===== src/rtl/xor_neuro_sched.sv =====
// rtl/xor_neuro_sched.sv - time-shared neuron sequencer for the 2-2-1 XOR network
// Drives one pipelined neuron lane through 8 hidden-layer and 4 output-layer
// evaluations for a batch of four input pairs.
// Optional feature macro: XOR_SCHED_PERF_EN (adds the perf_runs run counter).
module xor_neuro_sched #(
  parameter int tam  = 16,
  parameter int NLAT = 2
) (
  input  logic                clk,
  input  logic                rst,
  input  logic                start,
  input  logic [3:0][tam-1:0] in1,
  input  logic [3:0][tam-1:0] in2,
  output logic                busy,
  output logic                done,
  output logic [3:0][tam-1:0] result,
  input  logic                cfg_we,
  input  logic [3:0]          cfg_addr,
  input  logic [tam-1:0]      cfg_data,
  output logic                nrn_valid,
  output logic [tam-1:0]      nrn_in1,
  output logic [tam-1:0]      nrn_in2,
  output logic [tam-1:0]      nrn_w0,
  output logic [tam-1:0]      nrn_w1,
  output logic [tam-1:0]      nrn_w2,
  input  logic [tam-1:0]      nrn_result
`ifdef XOR_SCHED_PERF_EN
  ,
  output logic [15:0]         perf_runs
`endif
);

  typedef enum logic [2:0] {
    S_IDLE   = 3'd0,
    S_L1     = 3'd1,
    S_DRAIN1 = 3'd2,
    S_L2     = 3'd3,
    S_DRAIN2 = 3'd4,
    S_DONE   = 3'd5
  } state_t;

  // Travels alongside each issue so the returning result knows where it belongs.
  typedef struct packed {
    logic       valid;
    logic       layer;
    logic [2:0] slot;
  } tag_t;

  state_t state_q, state_d;

  logic [2:0]           slot_q, slot_d;
  logic [8:0][tam-1:0]  wcfg_q, wcfg_d;    // host-visible weight file
  logic [8:0][tam-1:0]  wrun_q, wrun_d;    // weights frozen for the current run
  logic [3:0][tam-1:0]  in1_q, in1_d;
  logic [3:0][tam-1:0]  in2_q, in2_d;
  logic [3:0][tam-1:0]  z1_q, z1_d;
  logic [3:0][tam-1:0]  z2_q, z2_d;
  logic [3:0][tam-1:0]  shadow_q, shadow_d;
  logic [3:0][tam-1:0]  result_q, result_d;
  tag_t                 tag_q [NLAT];
  tag_t                 tag_d [NLAT];
  tag_t                 issue_tag;
  tag_t                 cap;
  logic                 cap_l1_last;
  logic                 cap_l2_last;

  // Oldest tag lines up with the nrn_result currently presented by the lane.
  assign cap         = tag_q[NLAT-1];
  assign cap_l1_last = cap.valid && !cap.layer && (cap.slot == 3'd7);
  assign cap_l2_last = cap.valid &&  cap.layer && (cap.slot == 3'd3);

  // FSM state register
  always_ff @(posedge clk) begin
    if (rst) begin
      state_q <= S_IDLE;
    end else begin
      state_q <= state_d;
    end
  end

  // FSM next state: issue phases are slot-counted, drain phases wait on tags
  always_comb begin
    state_d = state_q;
    case (state_q)
      S_IDLE:   if (start) state_d = S_L1;
      S_L1:     if (slot_q == 3'd7) state_d = S_DRAIN1;
      S_DRAIN1: if (cap_l1_last) state_d = S_L2;
      S_L2:     if (slot_q == 3'd3) state_d = S_DRAIN2;
      S_DRAIN2: if (cap_l2_last) state_d = S_DONE;
      S_DONE:   state_d = S_IDLE;
      default:  state_d = S_IDLE;
    endcase
  end

  // FSM outputs: operand routing to the neuron lane, zero when not issuing
  always_comb begin
    nrn_valid = 1'b0;
    nrn_in1   = '0;
    nrn_in2   = '0;
    nrn_w0    = '0;
    nrn_w1    = '0;
    nrn_w2    = '0;
    issue_tag = '0;
    case (state_q)
      S_L1: begin
        nrn_valid = 1'b1;
        nrn_in1   = in1_q[slot_q[2:1]];
        nrn_in2   = in2_q[slot_q[2:1]];
        if (slot_q[0]) begin
          nrn_w0 = wrun_q[3];
          nrn_w1 = wrun_q[4];
          nrn_w2 = wrun_q[5];
        end else begin
          nrn_w0 = wrun_q[0];
          nrn_w1 = wrun_q[1];
          nrn_w2 = wrun_q[2];
        end
        issue_tag = '{valid: 1'b1, layer: 1'b0, slot: slot_q};
      end
      S_L2: begin
        nrn_valid = 1'b1;
        nrn_in1   = z1_q[slot_q[1:0]];
        nrn_in2   = z2_q[slot_q[1:0]];
        nrn_w0    = wrun_q[6];
        nrn_w1    = wrun_q[7];
        nrn_w2    = wrun_q[8];
        issue_tag = '{valid: 1'b1, layer: 1'b1, slot: slot_q};
      end
      default: ;
    endcase
  end

  assign busy   = (state_q != S_IDLE);
  assign done   = (state_q == S_DONE);
  assign result = result_q;

  // Datapath next values: config writes, run snapshot, slot counting, result capture
  always_comb begin
    slot_d   = slot_q;
    wcfg_d   = wcfg_q;
    wrun_d   = wrun_q;
    in1_d    = in1_q;
    in2_d    = in2_q;
    z1_d     = z1_q;
    z2_d     = z2_q;
    shadow_d = shadow_q;
    result_d = result_q;

    // The snapshot reads wcfg_q, so a write landing with start misses this run.
    if (state_q == S_IDLE) begin
      if (cfg_we) begin
        for (int i = 0; i < 9; i++) begin
          if (cfg_addr == 4'(i)) wcfg_d[i] = cfg_data;
        end
      end
      if (start) begin
        in1_d  = in1;
        in2_d  = in2;
        wrun_d = wcfg_q;
        slot_d = '0;
      end
    end

    if (state_q == S_L1) begin
      slot_d = slot_q + 3'd1;
    end else if (state_q == S_L2) begin
      slot_d = (slot_q == 3'd3) ? 3'd0 : slot_q + 3'd1;
    end

    if (cap.valid) begin
      if (!cap.layer) begin
        if (cap.slot[0]) z2_d[cap.slot[2:1]] = nrn_result;
        else             z1_d[cap.slot[2:1]] = nrn_result;
      end else begin
        shadow_d[cap.slot[1:0]] = nrn_result;
      end
    end

    // Publish on entry to DONE so result and done become visible together.
    if ((state_q == S_DRAIN2) && (state_d == S_DONE)) result_d = shadow_d;

    tag_d[0] = issue_tag;
    for (int i = 1; i < NLAT; i++) begin
      tag_d[i] = tag_q[i-1];
    end
  end

  // Datapath registers; reset drops in-flight tags so stale results are never captured
  always_ff @(posedge clk) begin
    if (rst) begin
      slot_q   <= '0;
      wcfg_q   <= '0;
      wrun_q   <= '0;
      in1_q    <= '0;
      in2_q    <= '0;
      z1_q     <= '0;
      z2_q     <= '0;
      shadow_q <= '0;
      result_q <= '0;
      for (int i = 0; i < NLAT; i++) tag_q[i] <= '0;
    end else begin
      slot_q   <= slot_d;
      wcfg_q   <= wcfg_d;
      wrun_q   <= wrun_d;
      in1_q    <= in1_d;
      in2_q    <= in2_d;
      z1_q     <= z1_d;
      z2_q     <= z2_d;
      shadow_q <= shadow_d;
      result_q <= result_d;
      for (int i = 0; i < NLAT; i++) tag_q[i] <= tag_d[i];
    end
  end

`ifdef XOR_SCHED_PERF_EN
  logic [15:0] perf_q, perf_d;

  // Completed-run counter, saturating
  always_comb begin
    perf_d = perf_q;
    if ((state_q == S_DONE) && (perf_q != 16'hFFFF)) perf_d = perf_q + 16'd1;
  end

  // Run counter register
  always_ff @(posedge clk) begin
    if (rst) perf_q <= '0;
    else     perf_q <= perf_d;
  end

  assign perf_runs = perf_q;
`endif

endmodule

===== config.mk =====
export PLATFORM = ihp-sg13g2
export DESIGN_NAME = xor_neuro_sched
export DESIGN_NICKNAME = d
export VERILOG_FILES = /design/src/rtl/xor_neuro_sched.sv
export SDC_FILE = /design/constraint.sdc
export NUM_CORES = 1
export LEC_CHECK = 0
export ABC_AREA = 1
export BUFFER_PORTS_ARGS = -buffer_cell sg13g2_buf_2
export CAP_MARGIN = 20
export CORE_UTILIZATION = 56
export CTS_CLUSTER_DIAMETER = 50
export CTS_CLUSTER_SIZE = 8
export DETAILED_ROUTE_END_ITERATION = 8
export PLACE_DENSITY = 0.89
export SYNTH_ARGS = -nofsm -noshare
export SYNTH_HDL_FRONTEND = slang
export SYNTH_SLANG_ARGS = --single-unit

===== constraint.sdc =====
create_clock -name clk -period 1.21 [get_ports clk]
set_input_delay 0 -clock clk [delete_from_list [all_inputs] [get_ports clk]]
set_output_delay 0 -clock clk [all_outputs]
set_load 0.005 [all_outputs]

Word-level counts from Yosys, hierarchy flattened

Memories as Yosys holds them, arrays and structs flattened.
Cells that the tools add are included.

Reduce and logical (&&, ||, !) cells: 27
Add/sub/neg operators: 1
Bitwise gates (word level): 4
Magnitude comparators: 6
Equal/unequal tests: 18
Mux-type cells: 43

Operators with widths:

| kind                                                        | count |
|---|---|
| bitwise mux 64 bit                                          | 3 |
| one-hot mux 16 bit (2 select lines)                         | 5 |
| 2-to-1 mux 16 bit                                           | 9 |
| binary-select mux 16 bit (select 2 bit)                     | 4 |
| 2-to-1 mux 64 bit                                           | 2 |
| demux 16 bit (select 2 bit)                                 | 2 |
| AND reduction 3 bit                                         | 11 |
| 2-to-1 mux 3 bit                                            | 10 |
| == test 4 x 3 -> 1 bit (second input constant)              | 4 |
| == test 3 bit (second input constant)                       | 5 |
| one-hot mux 3 bit (5 select lines)                          | 1 |
| == test 3 x 2 -> 1 bit (second input constant)              | 4 |
| less-than comparator 2 x 3 -> 1 bit (second input constant) | 4 |
| 2-to-1 mux 5 bit                                            | 2 |
| one-hot mux 5 bit (2 select lines)                          | 1 |
| nonzero test 3 bit                                          | 3 |
| == test 4 x 2 -> 1 bit (second input constant)              | 2 |
| logical AND 1 bit                                           | 7 |
| == test 4 x 1 -> 1 bit (second input constant)              | 1 |
| == test 4 bit (second input constant)                       | 1 |
| >= comparator 2 x 1 -> 1 bit (second input constant)        | 2 |
| logical NOT 4 bit                                           | 1 |
| 2-to-1 mux 1 bit                                            | 4 |
| AND reduction 2 bit                                         | 2 |
| other kinds (7)                                             | 9 |

Word-level logic and storage cells: 144
Bits in writable memories: 10
Bits in registers: 678
Memories: 1
Input bits: 168

Memories:

| memory | words | bits a word | read ports | clocked after Yosys merged registers in | write ports | RTL line | RTL |
|---|---|---|---|---|---|---|---|
| tag_q  | 2     | 5           | 2          | 0                                       | 2           | 60       | `tag_t tag_q [NLAT];` |

Depth between registers and ports, before layout

Gate-level depths: netlist of run 1.

Depth in word-level cells: 7
Mapped depth: 11
Depth with buffers taken out: 7

Least setup slack after synthesis of run 1

OpenSTA, ideal clock, no wires.

Path kind: reg-to-reg
Start: register state_q[2]
End: register wcfg_q[101] (netlist bit)
Data required time: 1.091 ns
Stages on the path, launching flop included: 12
Clock period less this slack: 1.075 ns
Setup time: 0.119 ns
Setup slack: 0.135 ns
Arrival: 0.957 ns
Path buffers: 5
Cell sequence: dfrbpq_1 buf_8 nor2_2 nand3_1 buf_4 nor2b_2 buf_8 nand2_2 buf_8 buf_16 nand2b_2 nor2b_2

Longest elaborated chain between the ends: 2

Ends and longest elaborated chain:

| what                          | RTL line | RTL |
|---|---|---|
| from (decl)                   | 49       | `state_t state_q, state_d;` |
| from (signal assigned)        | 77       | `state_q <= state_d;` |
| logical NOT 3 bit             | 150      | `if (state_q == S_IDLE) begin` |
| AND reduction 3 bit (no line) | --       |  |
| to (signal assigned)          | 203      | `wcfg_q <= wcfg_d;` |
| to (decl)                     | 52       | `logic [8:0][tam-1:0] wcfg_q, wcfg_d;` |

Every way passes these cells.
A chain may end at the register's enable or synchronous reset.

Final worst setup path of run 1

Start: register state_q[1]
End: register wcfg_q[29] (netlist bit)

The elaborated chain is that of the path after synthesis.

==> results.sh, run 1 <==
export IMPL_synth_yosys_seq_area_share_pct=53.0
export IMPL_grt_util_all_layers_pct=18.1
export IMPL_yosysTopAreaCellShare_pct=53.0
export IMPL_fmax_mhz=610
export IMPL_violations="fanout limit, setup timing"
export IMPL_syn_to_final_growth_pct=44.2
export IMPL_cts_root_buffer="buf_16"
export IMPL_leakagePower_nw=2330
export IMPL_critPathArrivalTime_ps=1870
export IMPL_layout_setup_ws_ps=-430
export IMPL_drv_fanout=1
export IMPL_htreeDepth=4
export IMPL_nWellTaps=0
export IMPL_power_density_nw_per_um2=706
export IMPL_p_seq_share_pct=49.9
export IMPL_portBuffers=314
export IMPL_setup_viol=642
export IMPL_antenna_left=0
export IMPL_overflow=0
export IMPL_dr_wl_metal3_microns=76500
export IMPL_worst_pin_slew_ps=378
export IMPL_place_congestion=0.523
export IMPL_min_path_type="input pin to flip-flop"
export IMPL_synth_xor_area_share_pct=0
export IMPL_synth_compound_area_share_pct=15.9
export IMPL_start_kind="flip-flop"
export IMPL_layout_nets=5786
export IMPL_final_hold_viol_count=0
export IMPL_synth_commonest_cells="dfrbpq_1, nand2_1, a21oi_1"
export IMPL_antenna_found_initial=0
export IMPL_synth_comb_area_leader="simple AND/OR/NAND/NOR gates"
export IMPL_clkTransAtPathRegs_ps=30
export IMPL_hold_ws_ps=89.2
export IMPL_p_sw_mw=12.6
export IMPL_rows=87
export IMPL_die_h_microns=368
export IMPL_clkPwrFrac_pct=40.5
export IMPL_maxCapViolations=0
export IMPL_yosys_top_cells_area="dfrbpq_1, a21oi_1, o21ai_1"
export IMPL_outcome="finished, violations left"
export IMPL_power_mw=63.2
export IMPL_vias_per_cell=7.11
export IMPL_vias=40400
export IMPL_insertion_delay_ps=370
export IMPL_cp_end_kind="flip-flop"
export IMPL_fin_util_pct=81.8
export IMPL_path_class="flip-flop to flip-flop"
export IMPL_syn_area_sq_um=62100
export IMPL_postRouteWirelength_microns=233000
export IMPL_post_route_drc_count=0
export IMPL_syn_inst=3935
export IMPL_min_from="cfg_addr[2]"
export IMPL_cts_tree="done"
export IMPL_cts_buffer_depth=3
export IMPL_die_w_microns=368
export IMPL_ir_worst_vdd_uv=12200
export IMPL_routedWlPerCell_microns=41.0
export IMPL_synth_largest_area_cell="dfrbpq_1"
export IMPL_clock_skew_ps=28.9
export IMPL_max_slew_margin_pct=84.9
export IMPL_synth_ff_type="dfrbpq_1"
export IMPL_worstPathRequired_ps=1440
export IMPL_syn_area_per_cell_sq_um=15.8
export IMPL_post_synth_top_count_cell="dfrbpq_1"
export IMPL_grt_pass1_wl_microns=282000
export IMPL_grt_pass1_vias=34700
export IMPL_synth_simple_area_share_pct=19.3
export IMPL_drv_slew=0
export IMPL_layout_drive_gt1_share_pct=26.4
export IMPL_drt_iter0_drc=5753
export IMPL_rsz0062_at_grt="yes"
export IMPL_start_util_pct=56.8
export IMPL_cp_startpoint="state_q[1]"
export IMPL_fillCellCount=3091
export IMPL_combPwrFrac_pct=9.6
export IMPL_fin_crit_ps=1640
export IMPL_ys_seq_elements=672
export IMPL_metal2Wirelength_microns=100000
export IMPL_path_max_fanout=6
export IMPL_dr_wl_metal4_microns=54900
export IMPL_muxShareOfSynthArea_pct=0
export IMPL_fp_dieArea_sq_um=135000
export IMPL_cts_buffers=122
export IMPL_swShare_pct=19.9
export IMPL_synth_cell_types=25
export IMPL_pin_count=315
export IMPL_grt_start_max_net_pins=17
export IMPL_period_share_pct=136
export IMPL_dpl_hpwl_microns=107000
export IMPL_diodes=0
export IMPL_drt_pass1_iterations=5
export IMPL_core_area_sq_um=109000
export IMPL_rr_startpoint="state_q[1]"
export IMPL_internal_power_mw=50.6
export IMPL_synth_warnings=1
export IMPL_numClockSinks=672
==> metal layers <==
metal | track usage [%] | vias up | part of all wire, %
Metal4 | 6.72 | 296 | 24
Metal3 | 22.0 | 5167 | 33
Metal2 | 46.8 | 18900 | 43
Metal1 | - | 16000 | -
Metal5 | 0.0225 | - | 0.62
==> final timing paths <==
path / slack, ps / end / depth (start not counted)
worst max-delay path: -430 / wcfg_q[29] / 10
worst min-delay path: 90 / wcfg_q[143] / 5
worst max register to register: -430 / wcfg_q[29] / 10
worst min register to register: 260 / tag_q[0][9] / 1
==> flip-flops by register name, summed over array words and instances (netlist names) <==
signal,flops
in1_q,64
in2_q,64
result,64
shadow_q,48
slot_q,3
state_q,3
tag_q,10
wcfg_q,144
wrun_q,144
z1_q,64
z2_q,64
==> layout make-up <==
type | count | area [sq um] | share of cell area [%]
Multi-Input combinational cell | 2472 | 23400 | 26.1
Inverter | 438 | 2510 | 2.80
Tie cell | 672 | 4880 | 5.45
Clock inverter | 45 | 341 | 0.381
Timing Repair Buffer | 1240 | 19200 | 21.4
Clock buffer | 145 | 6290 | 7.03
Sequential cell | 672 | 32900 | 36.8
==> placed cells by master, fill, tap and decap left out, types with 82 or more instances in the layout <==
cell           instances
tiehi                672
dfrbpq_1             665
o21ai_1              497
a21oi_1              490
inv_1                426
buf_2                397
nand2_1              386
buf_1                354
buf_16               268
nand3_1              246
nand2_2              234
buf_8                170
dlygate4sd3_1        162
nor2_1               120
nor2b_2              114
nand2b_1              96
nand2b_2              82
==> worst max-delay path: stages (launching register included) <==
cell and delay, ps:
dfrbpq_2 200, nor2_2 90, nand3_1 200, buf_4 150, buf_8 80, nor2b_2 70
buf_8 110, buf_1 190, nand3_1 220, nand2_1 160, nor2b_2 60
==> cell families (layout without fill, tap and decap cells) <==
group	count (synthesis)	count (layout)
other cells	1	672
buf+inv	790	1868
flops	672	672
compound gates	1079	1079
simple gates	1393	1393
==> through the flow <==
| stage | std cells | setup TNS, ps | setup WS, ps | area (sq um) |
|---|---|---|---|---|
| 2_1_floorplan | 4606 | 0 | 135 | 67000 |
| 3_3_place_gp | 5163 | -10080 | -122 | 71000 |
| 3_5_place_dp | 5170 | -24690 | -344 | 71100 |
| 4_1_cts | 5578 | -39300 | -223 | 84000 |
| 5_1_grt | 5684 | -128850 | -518 | 89500 |
| 6_report | 5684 | -84480 | -430 | 89500 |
==> power groups by stage <==
stage	sequential (mW)	combinational [mW]	clock, mW
floorplan	31.5	2.16	0
global placement	31.6	3.22	0
detailed placement	31.6	3.33	0
CTS	31.4	4.35	24.5
global route	31.5	6.27	26.1
finish	31.5	6.07	25.6
==> repair_timing <==
item | 4_1_cts | 5_1_grt
resized for setup | 412 | 615
endpoints found under the hold margin | 268 | 0
pin swaps | 88 | 212
endpoints found under the setup margin | 298 | 645
setup buffers | 56 | 122
hold buffers | 162 | 0
Note: power is estimated with default switching activity, not from simulation.
==> run 2: changes to the inputs <==
--- a/config.mk
+++ b/config.mk
@@ -5,14 +5,13 @@
 export SDC_FILE = /design/constraint.sdc
 export NUM_CORES = 1
 export LEC_CHECK = 0
-export ABC_AREA = 1
 export BUFFER_PORTS_ARGS = -buffer_cell sg13g2_buf_2
 export CAP_MARGIN = 20
 export CORE_UTILIZATION = 56
 export CTS_CLUSTER_DIAMETER = 50
 export CTS_CLUSTER_SIZE = 8
 export DETAILED_ROUTE_END_ITERATION = 8
-export PLACE_DENSITY = 0.89
+export PLACE_DENSITY = 0.9
 export SYNTH_ARGS = -nofsm -noshare
 export SYNTH_HDL_FRONTEND = slang
 export SYNTH_SLANG_ARGS = --single-unit
==> constraint.sdc (replaced) <==
create_clock -name clk -period 1.7 [get_ports clk]
set_input_delay 0 -clock clk [delete_from_list [all_inputs] [get_ports clk]]
set_output_delay 0 -clock clk [all_outputs]
set_load 0.005 [all_outputs]
==> run 2 against run 1 <==
  * The run ends with fanout limit unresolved
  * Clock power shrank 32%
  * Sequential power shrank 30%
  * First-iteration DRC count shrank 48%
  * Critical endpoint is now nrn_w2[4]
  * Sequential share of layout area grew 6.8 points
  * Global-route usage shrank 2.1 points
  * Combinational power shrank 63%
  * Cell area shrank 16%
  * Wire length shrank 30%
  * Largest power group unchanged
  * Largest cell class unchanged
==> results.sh, run 2 <==
export IMPL_cp_end_kind="output pin"
export IMPL_violations="fanout limit"
export IMPL_reg_top3="wcfg_q (144), wrun_q (144)"
export IMPL_final_cell_mix="nand2_1, tiehi, dfrbpq_1, a21oi_1, buf_1"
export IMPL_cts_buffers=115
export IMPL_reg2reg_depth=8
export IMPL_insertion_delay_ps=360
export IMPL_routedWlPerCell_microns=34.0
export IMPL_path_class="flip-flop to output pin"
export IMPL_nWellTaps=0
export IMPL_pin_count=315
export IMPL_drv_fanout=1
export IMPL_fp_dieArea_sq_um=130000
export IMPL_grt_util_all_layers_pct=16.0
export IMPL_highest_layer="Metal5"
export IMPL_drv_slew=0
export IMPL_grt_pass1_vias=29200
export IMPL_syn_inst=3353
export IMPL_power_density_nw_per_um2=550
export IMPL_post_route_drc_count=0
export IMPL_syn_area_per_cell_sq_um=17.6
export IMPL_yosys_top_cells_area="dfrbpq_1, nand2_1, a21oi_1"
export IMPL_path_max_fanout=8
export IMPL_antenna_left=0
export IMPL_cp_slowest_stage_delay_ps=240
export IMPL_stdcell_count=4785
export IMPL_hold_ws_ps=56.8
export IMPL_overflow=0
export IMPL_path_common_cell="buf_2"
export IMPL_layout_drive_gt1_share_pct=12.0
export IMPL_critical_path_slowest_cell="dfrbpq_1"
export IMPL_dr_wl_metal3_microns=65700
export IMPL_fin_crit_ps=1590
export IMPL_clkPwrFrac_pct=42.0
export IMPL_numClockSinks=672
export IMPL_yosysTopAreaCellShare_pct=55.7
export IMPL_hold_depth=3
export IMPL_synth_largest_area_cell="dfrbpq_1"
export IMPL_maxCapViolations=0
export IMPL_syn_to_final_growth_pct=27.8
export IMPL_postRouteWirelength_microns=163000
export IMPL_cts_root_buffer="buf_16"
export IMPL_vias_per_cell=6.44
export IMPL_rsz0062_at_grt="no"
export IMPL_ir_worst_vdd_uv=27600
export IMPL_final_hold_viol_count=0
export IMPL_start_util_pct=56.7
export IMPL_ys_seq_elements=672
export IMPL_p_seq_share_pct=52.7
export IMPL_synth_warnings=1
export IMPL_clock_skew_ps=18.3
export IMPL_layout_nets=4895
export IMPL_p_sw_mw=7.04
export IMPL_combPwrFrac_pct=5.3
export IMPL_grt_pass1_wl_microns=236000
export IMPL_diodes=0
export IMPL_core_area_sq_um=104000
export IMPL_min_path_type="input pin to flip-flop"
export IMPL_rows=85
export IMPL_cts_tree="done"
export IMPL_dpl_hpwl_microns=101000
export IMPL_period_share_pct=93.6
export IMPL_dr_wl_metal4_microns=18500
export IMPL_worst_pin_slew_ps=529
export IMPL_synth_yosys_seq_area_share_pct=55.7
export IMPL_die_w_microns=360
export IMPL_synth_cell_types=35
export IMPL_antenna_found_initial=0
export IMPL_postCtsSetupRepairBufs=0
export IMPL_die_h_microns=360
export IMPL_dp_cells=4446
export IMPL_swShare_pct=16.9
export IMPL_post_synth_top_count_cell="nand2_1"
export IMPL_tns_ps=0
export IMPL_internal_power_mw=34.5
export IMPL_syn_area_sq_um=59100
export IMPL_htreeDepth=4
export IMPL_synth_commonest_cells="nand2_1, dfrbpq_1, a21oi_1"
export IMPL_portBuffers=314
export IMPL_grt_start_max_net_pins=17
export IMPL_cp_cell_sequence="buf_1, buf_2, buf_4, buf_2, o21ai_1, nor2_1, buf_2"
export IMPL_leakagePower_nw=2430
export IMPL_outcome="finished, violations left"
export IMPL_mostFrequentLayoutCell="nand2_1"
export IMPL_vias=30800
export IMPL_drt_iter0_drc=2995
export IMPL_cts_buffer_depth=3
export IMPL_setup_viol=0
export IMPL_critPathArrivalTime_ps=1590
export IMPL_clkTransAtPathRegs_ps=20
export IMPL_max_slew_margin_pct=78.9
export IMPL_metal2Wirelength_microns=77600
export IMPL_start_kind="flip-flop"
export IMPL_fmax_mhz=628
export IMPL_drt_pass1_iterations=5
export IMPL_place_congestion=0.548
export IMPL_synth_ff_type="dfrbpq_1"
export IMPL_worstPathRequired_ps=1700
[run 2: cell count changes after synthesis, sizes merged, moves of 7 or more]
cell and change:
inv -369, nand2 +362, nor2 -76, nor4 +7, buf -18, o21ai -381, nand2b -69, nor3 +13
mux4 +64, nor2b -80, mux2 +97, a21oi +63, and2 +7, nand3 -228
[run 2: worst paths after layout]
| kind | start | slack [ps] | endpoint |
|---|---|---|---|
| hold / removal | rst | 60 | shadow_q[37] |
| setup reg to reg | tag_q[0][5] | 120 | result[10] |
| hold reg to reg | tag_q[0][1] | 260 | tag_q[0][6] |
| setup / recovery | state_q[1] | 110 | nrn_w2[4] |
[run 2: repair_timing]
item / in CTS / in global routing
resized for setup: 10 / 13
endpoints found under the setup margin: 40 / 43
hold buffers: 164 / 0
endpoints found under the hold margin: 267 / 0
pin swaps: 0 / 0
[run 2: kinds of logic after synthesis]
group / Yosys count / synth area share (%)
AND/OR/NAND/NOR: 1353 / 17.7
AO/OA/AOI/OAI: 762 / 12.0
flip-flops: 672 / 55.7
buffers and inverters: 403 / 7.46
multiplexers: 161 / 7.10
XOR/XNOR: 1 / 0.0246
other: 1 / 0.0123
[run 2: cell type report]
| type | instances | area, sq um |
|---|---|---|
| Timing Repair Buffer | 920 | 9100 |
| Sequential cell | 672 | 32900 |
| Tie cell | 672 | 4880 |
| Inverter | 69 | 377 |
| Clock buffer | 143 | 6290 |
| Clock inverter | 32 | 223 |
| Multi-Input combinational cell | 2277 | 21800 |
| Fill cell | 3908 | 28700 |
[run 2: power groups by stage]
stage | registers (mW) | logic, mW | clock network (mW)
6_report | 21.9 | 2.22 | 17.5
5_1_grt | 21.9 | 2.36 | 18.0
4_1_cts | 21.9 | 2.05 | 17.2
3_5_place_dp | 22.0 | 1.78 | 0
3_3_place_gp | 22.0 | 1.74 | 0
2_1_floorplan | 22.0 | 1.28 | 0
[run 2: stage by stage]
step / total power, mW / setup WS (ps) / util (%) / cell area [sq um]
CTS: 41.1 / 16.4 / 72.4 / 75500
global route: 42.2 / 9.16 / 72.5 / 75600
global placement: 23.8 / 332 / 63.6 / 66300
finish: 41.6 / 108 / 72.5 / 75600
floorplan: 23.3 / 577 / - / 64000
detailed placement: 23.8 / 259 / 63.6 / 66300
[run 2: metal layers]
layer | vias up | track usage, %
Metal1 | 13900 | -
Metal2 | 14400 | 40.5
Metal3 | 2412 | 22.8
Metal4 | 62 | 2.21
Metal5 | - | 0.213
[run 2: worst max-delay path, delay by kind of cell (launching register included)]
kind / cells / cell delay (ps)
flops: 1 / 240
buf+inv: 5 / 760
simple gates: 1 / 110
compound gates: 1 / 140
==> run 3: changes to the inputs <==
--- a/config.mk
+++ b/config.mk
@@ -7,6 +7,7 @@
 export LEC_CHECK = 0
 export BUFFER_PORTS_ARGS = -buffer_cell sg13g2_buf_2
 export CAP_MARGIN = 20
+export CORE_ASPECT_RATIO = 0.5
 export CORE_UTILIZATION = 56
 export CTS_CLUSTER_DIAMETER = 50
 export CTS_CLUSTER_SIZE = 8
==> run 3 against run 2 <==
  * The run still ends with fanout limit unresolved
  * Clock-buffer cell count down 30
  * Sequential power about the same
  * Maximum frequency shrank 0.70%
  * Hold slack improved by 20 ps
  * Power shrank 6.7%
  * Global-route usage down 1.5 points
  * Largest power group unchanged
  * Cell area is 1.4% lower
  * Via count decreased by 2.3%
  * Largest cell class unchanged
  * Highest routed layer unchanged
  * Combinational power hardly changed
==> results.sh, run 3 (synthesis results as in run 2) <==
export IMPL_antenna_found_initial=0
export IMPL_maxCapViolations=0
export IMPL_layout_nets=4904
export IMPL_cts_tree="done"
export IMPL_grt_pass1_vias=28800
export IMPL_vias_per_cell=6.33
export IMPL_cts_root_buffer="buf_16"
export IMPL_cts_buffers=102
export IMPL_die_w_microns=494
export IMPL_outcome="finished, violations left"
export IMPL_overflow=0
export IMPL_clkTransAtPathRegs_ps=30
export IMPL_stdcell_count=4751
export IMPL_setup_viol=0
export IMPL_start_util_pct=56.8
export IMPL_core_area_sq_um=104000
export IMPL_fp_dieArea_sq_um=131000
export IMPL_start_kind="flip-flop"
export IMPL_grt_util_all_layers_pct=14.5
export IMPL_critPathArrivalTime_ps=1810
export IMPL_dpl_hpwl_microns=100000
export IMPL_tns_ps=0
export IMPL_path_max_fanout=8
export IMPL_power_mw=38.8
export IMPL_postRouteWirelength_microns=150000
export IMPL_rr_startpoint="tag_q[0][6]"
export IMPL_pin_count=315
export IMPL_clock_skew_ps=9.17
export IMPL_violations="fanout limit"
export IMPL_rows=60
export IMPL_place_congestion=0.502
export IMPL_worstPathRequired_ps=1900
export IMPL_metal2Wirelength_microns=76300
export IMPL_fmax_mhz=624
export IMPL_antenna_left=0
export IMPL_path_class="flip-flop to flip-flop"
export IMPL_hold_ws_ps=76.5
export IMPL_numClockSinks=672
export IMPL_htreeDepth=4
export IMPL_portBuffers=314
export IMPL_diodes=0
export IMPL_max_slew_margin_pct=80.6
export IMPL_cts_buffer_depth=3
export IMPL_ir_worst_vdd_uv=14100
export IMPL_min_from="cfg_addr[1]"
export IMPL_fin_crit_ps=1600
export IMPL_syn_to_final_growth_pct=26.0
export IMPL_cp_startpoint="tag_q[0][6]"
export IMPL_insertion_delay_ps=340
export IMPL_cp_end_kind="flip-flop"
export IMPL_vias=30100
export IMPL_drv_fanout=1
export IMPL_rsz0062_at_grt="yes"
export IMPL_drt_pass1_iterations=8
export IMPL_period_share_pct=94.3
export IMPL_min_path_type="input pin to flip-flop"
export IMPL_grt_pass1_wl_microns=221000
export IMPL_dr_wl_metal3_microns=53600
export IMPL_grt_start_max_net_pins=17
export IMPL_drv_slew=0
export IMPL_dp_cells=4458
export IMPL_reg_top3="wcfg_q (144), wrun_q (144)"
export IMPL_leakagePower_nw=2430
export IMPL_drt_iter0_drc=2821
export IMPL_mostFrequentLayoutCell="nand2_1"
export IMPL_final_hold_viol_count=0
export IMPL_fillCellCount=4087
export IMPL_post_route_drc_count=0
export IMPL_worst_pin_slew_ps=488
export IMPL_routedWlPerCell_microns=31.6
export IMPL_layout_drive_gt1_share_pct=11.4
export IMPL_dr_wl_metal4_microns=20100
export IMPL_power_density_nw_per_um2=521
export IMPL_final_cell_mix="nand2_1, tiehi, dfrbpq_1, a21oi_1, buf_1"
export IMPL_die_h_microns=265
export IMPL_nWellTaps=0
-- run 3: layout make-up --
cell class | count | area (sq um) | share of cell area (%)
Timing Repair Buffer | 942 | 9360 | 12.6
Clock buffer | 113 | 5130 | 6.88
Tie cell | 672 | 4880 | 6.55
Sequential cell | 672 | 32900 | 44.2
Inverter | 69 | 377 | 0.507
Clock inverter | 6 | 36.3 | 0.0487
Multi-Input combinational cell | 2277 | 21800 | 29.2
-- run 3: through the flow --
stage                     setup slack [ps]  cell area, sq um  utilization [%]
after floorplan                        577             64000                -
after global placement                 252             66500             63.9
after detailed placement               162             66500             63.9
after CTS                             13.2             74300             71.4
after global routing                 -22.3             74500             71.6
final                                 96.9             74500             71.6
-- run 3: final timing paths --
| path | slack, ps | end | cells after the start |
|---|---|---|---|
| setup / recovery | 100 | z2_q[0] | 7 |
| hold / removal | 80 | wcfg_q[62] | 5 |
| setup reg to reg | 100 | z2_q[0] | 7 |
| hold reg to reg | 260 | tag_q[0][8] | 1 |
-- run 3: worst max-delay path: stages, from the launching register on --
cell      delay, ps
dfrbpq_1        190
buf_1           140
nand2b_1        210
nor3_1          310
buf_1           220
buf_1           200
nand2_1         100
a21oi_1         100
-- run 3: layer usage --
metal,GRT usage (%),vias up,share of wire [%]
Metal1,-,13800,-
Metal2,38.3,14000,51
Metal4,3.76,41,13
Metal3,18.2,2184,36
Metal5,0.0363,-,0.18
-- run 3: repair_timing --
action | 4_1_cts | 5_1_grt
cloned | 0 | 0
gates resized for setup | 11 | 23
setup endpoints to repair | 56 | 54
setup buffers | 2 | 8
hold buffers | 164 | 0
endpoints found under the hold margin | 322 | 0
pin swaps | 0 | 3
-- run 3: where the power goes --
| group | switching (mW) | internal, mW | total, mW |
|---|---|---|---|
| combinational | 1.30 | 0.894 | 2.19 |
| clock | 5.06 | 9.66 | 14.7 |
| sequential | 0.123 | 21.7 | 21.9 |
| total | 6.48 | 32.3 | 38.8 |
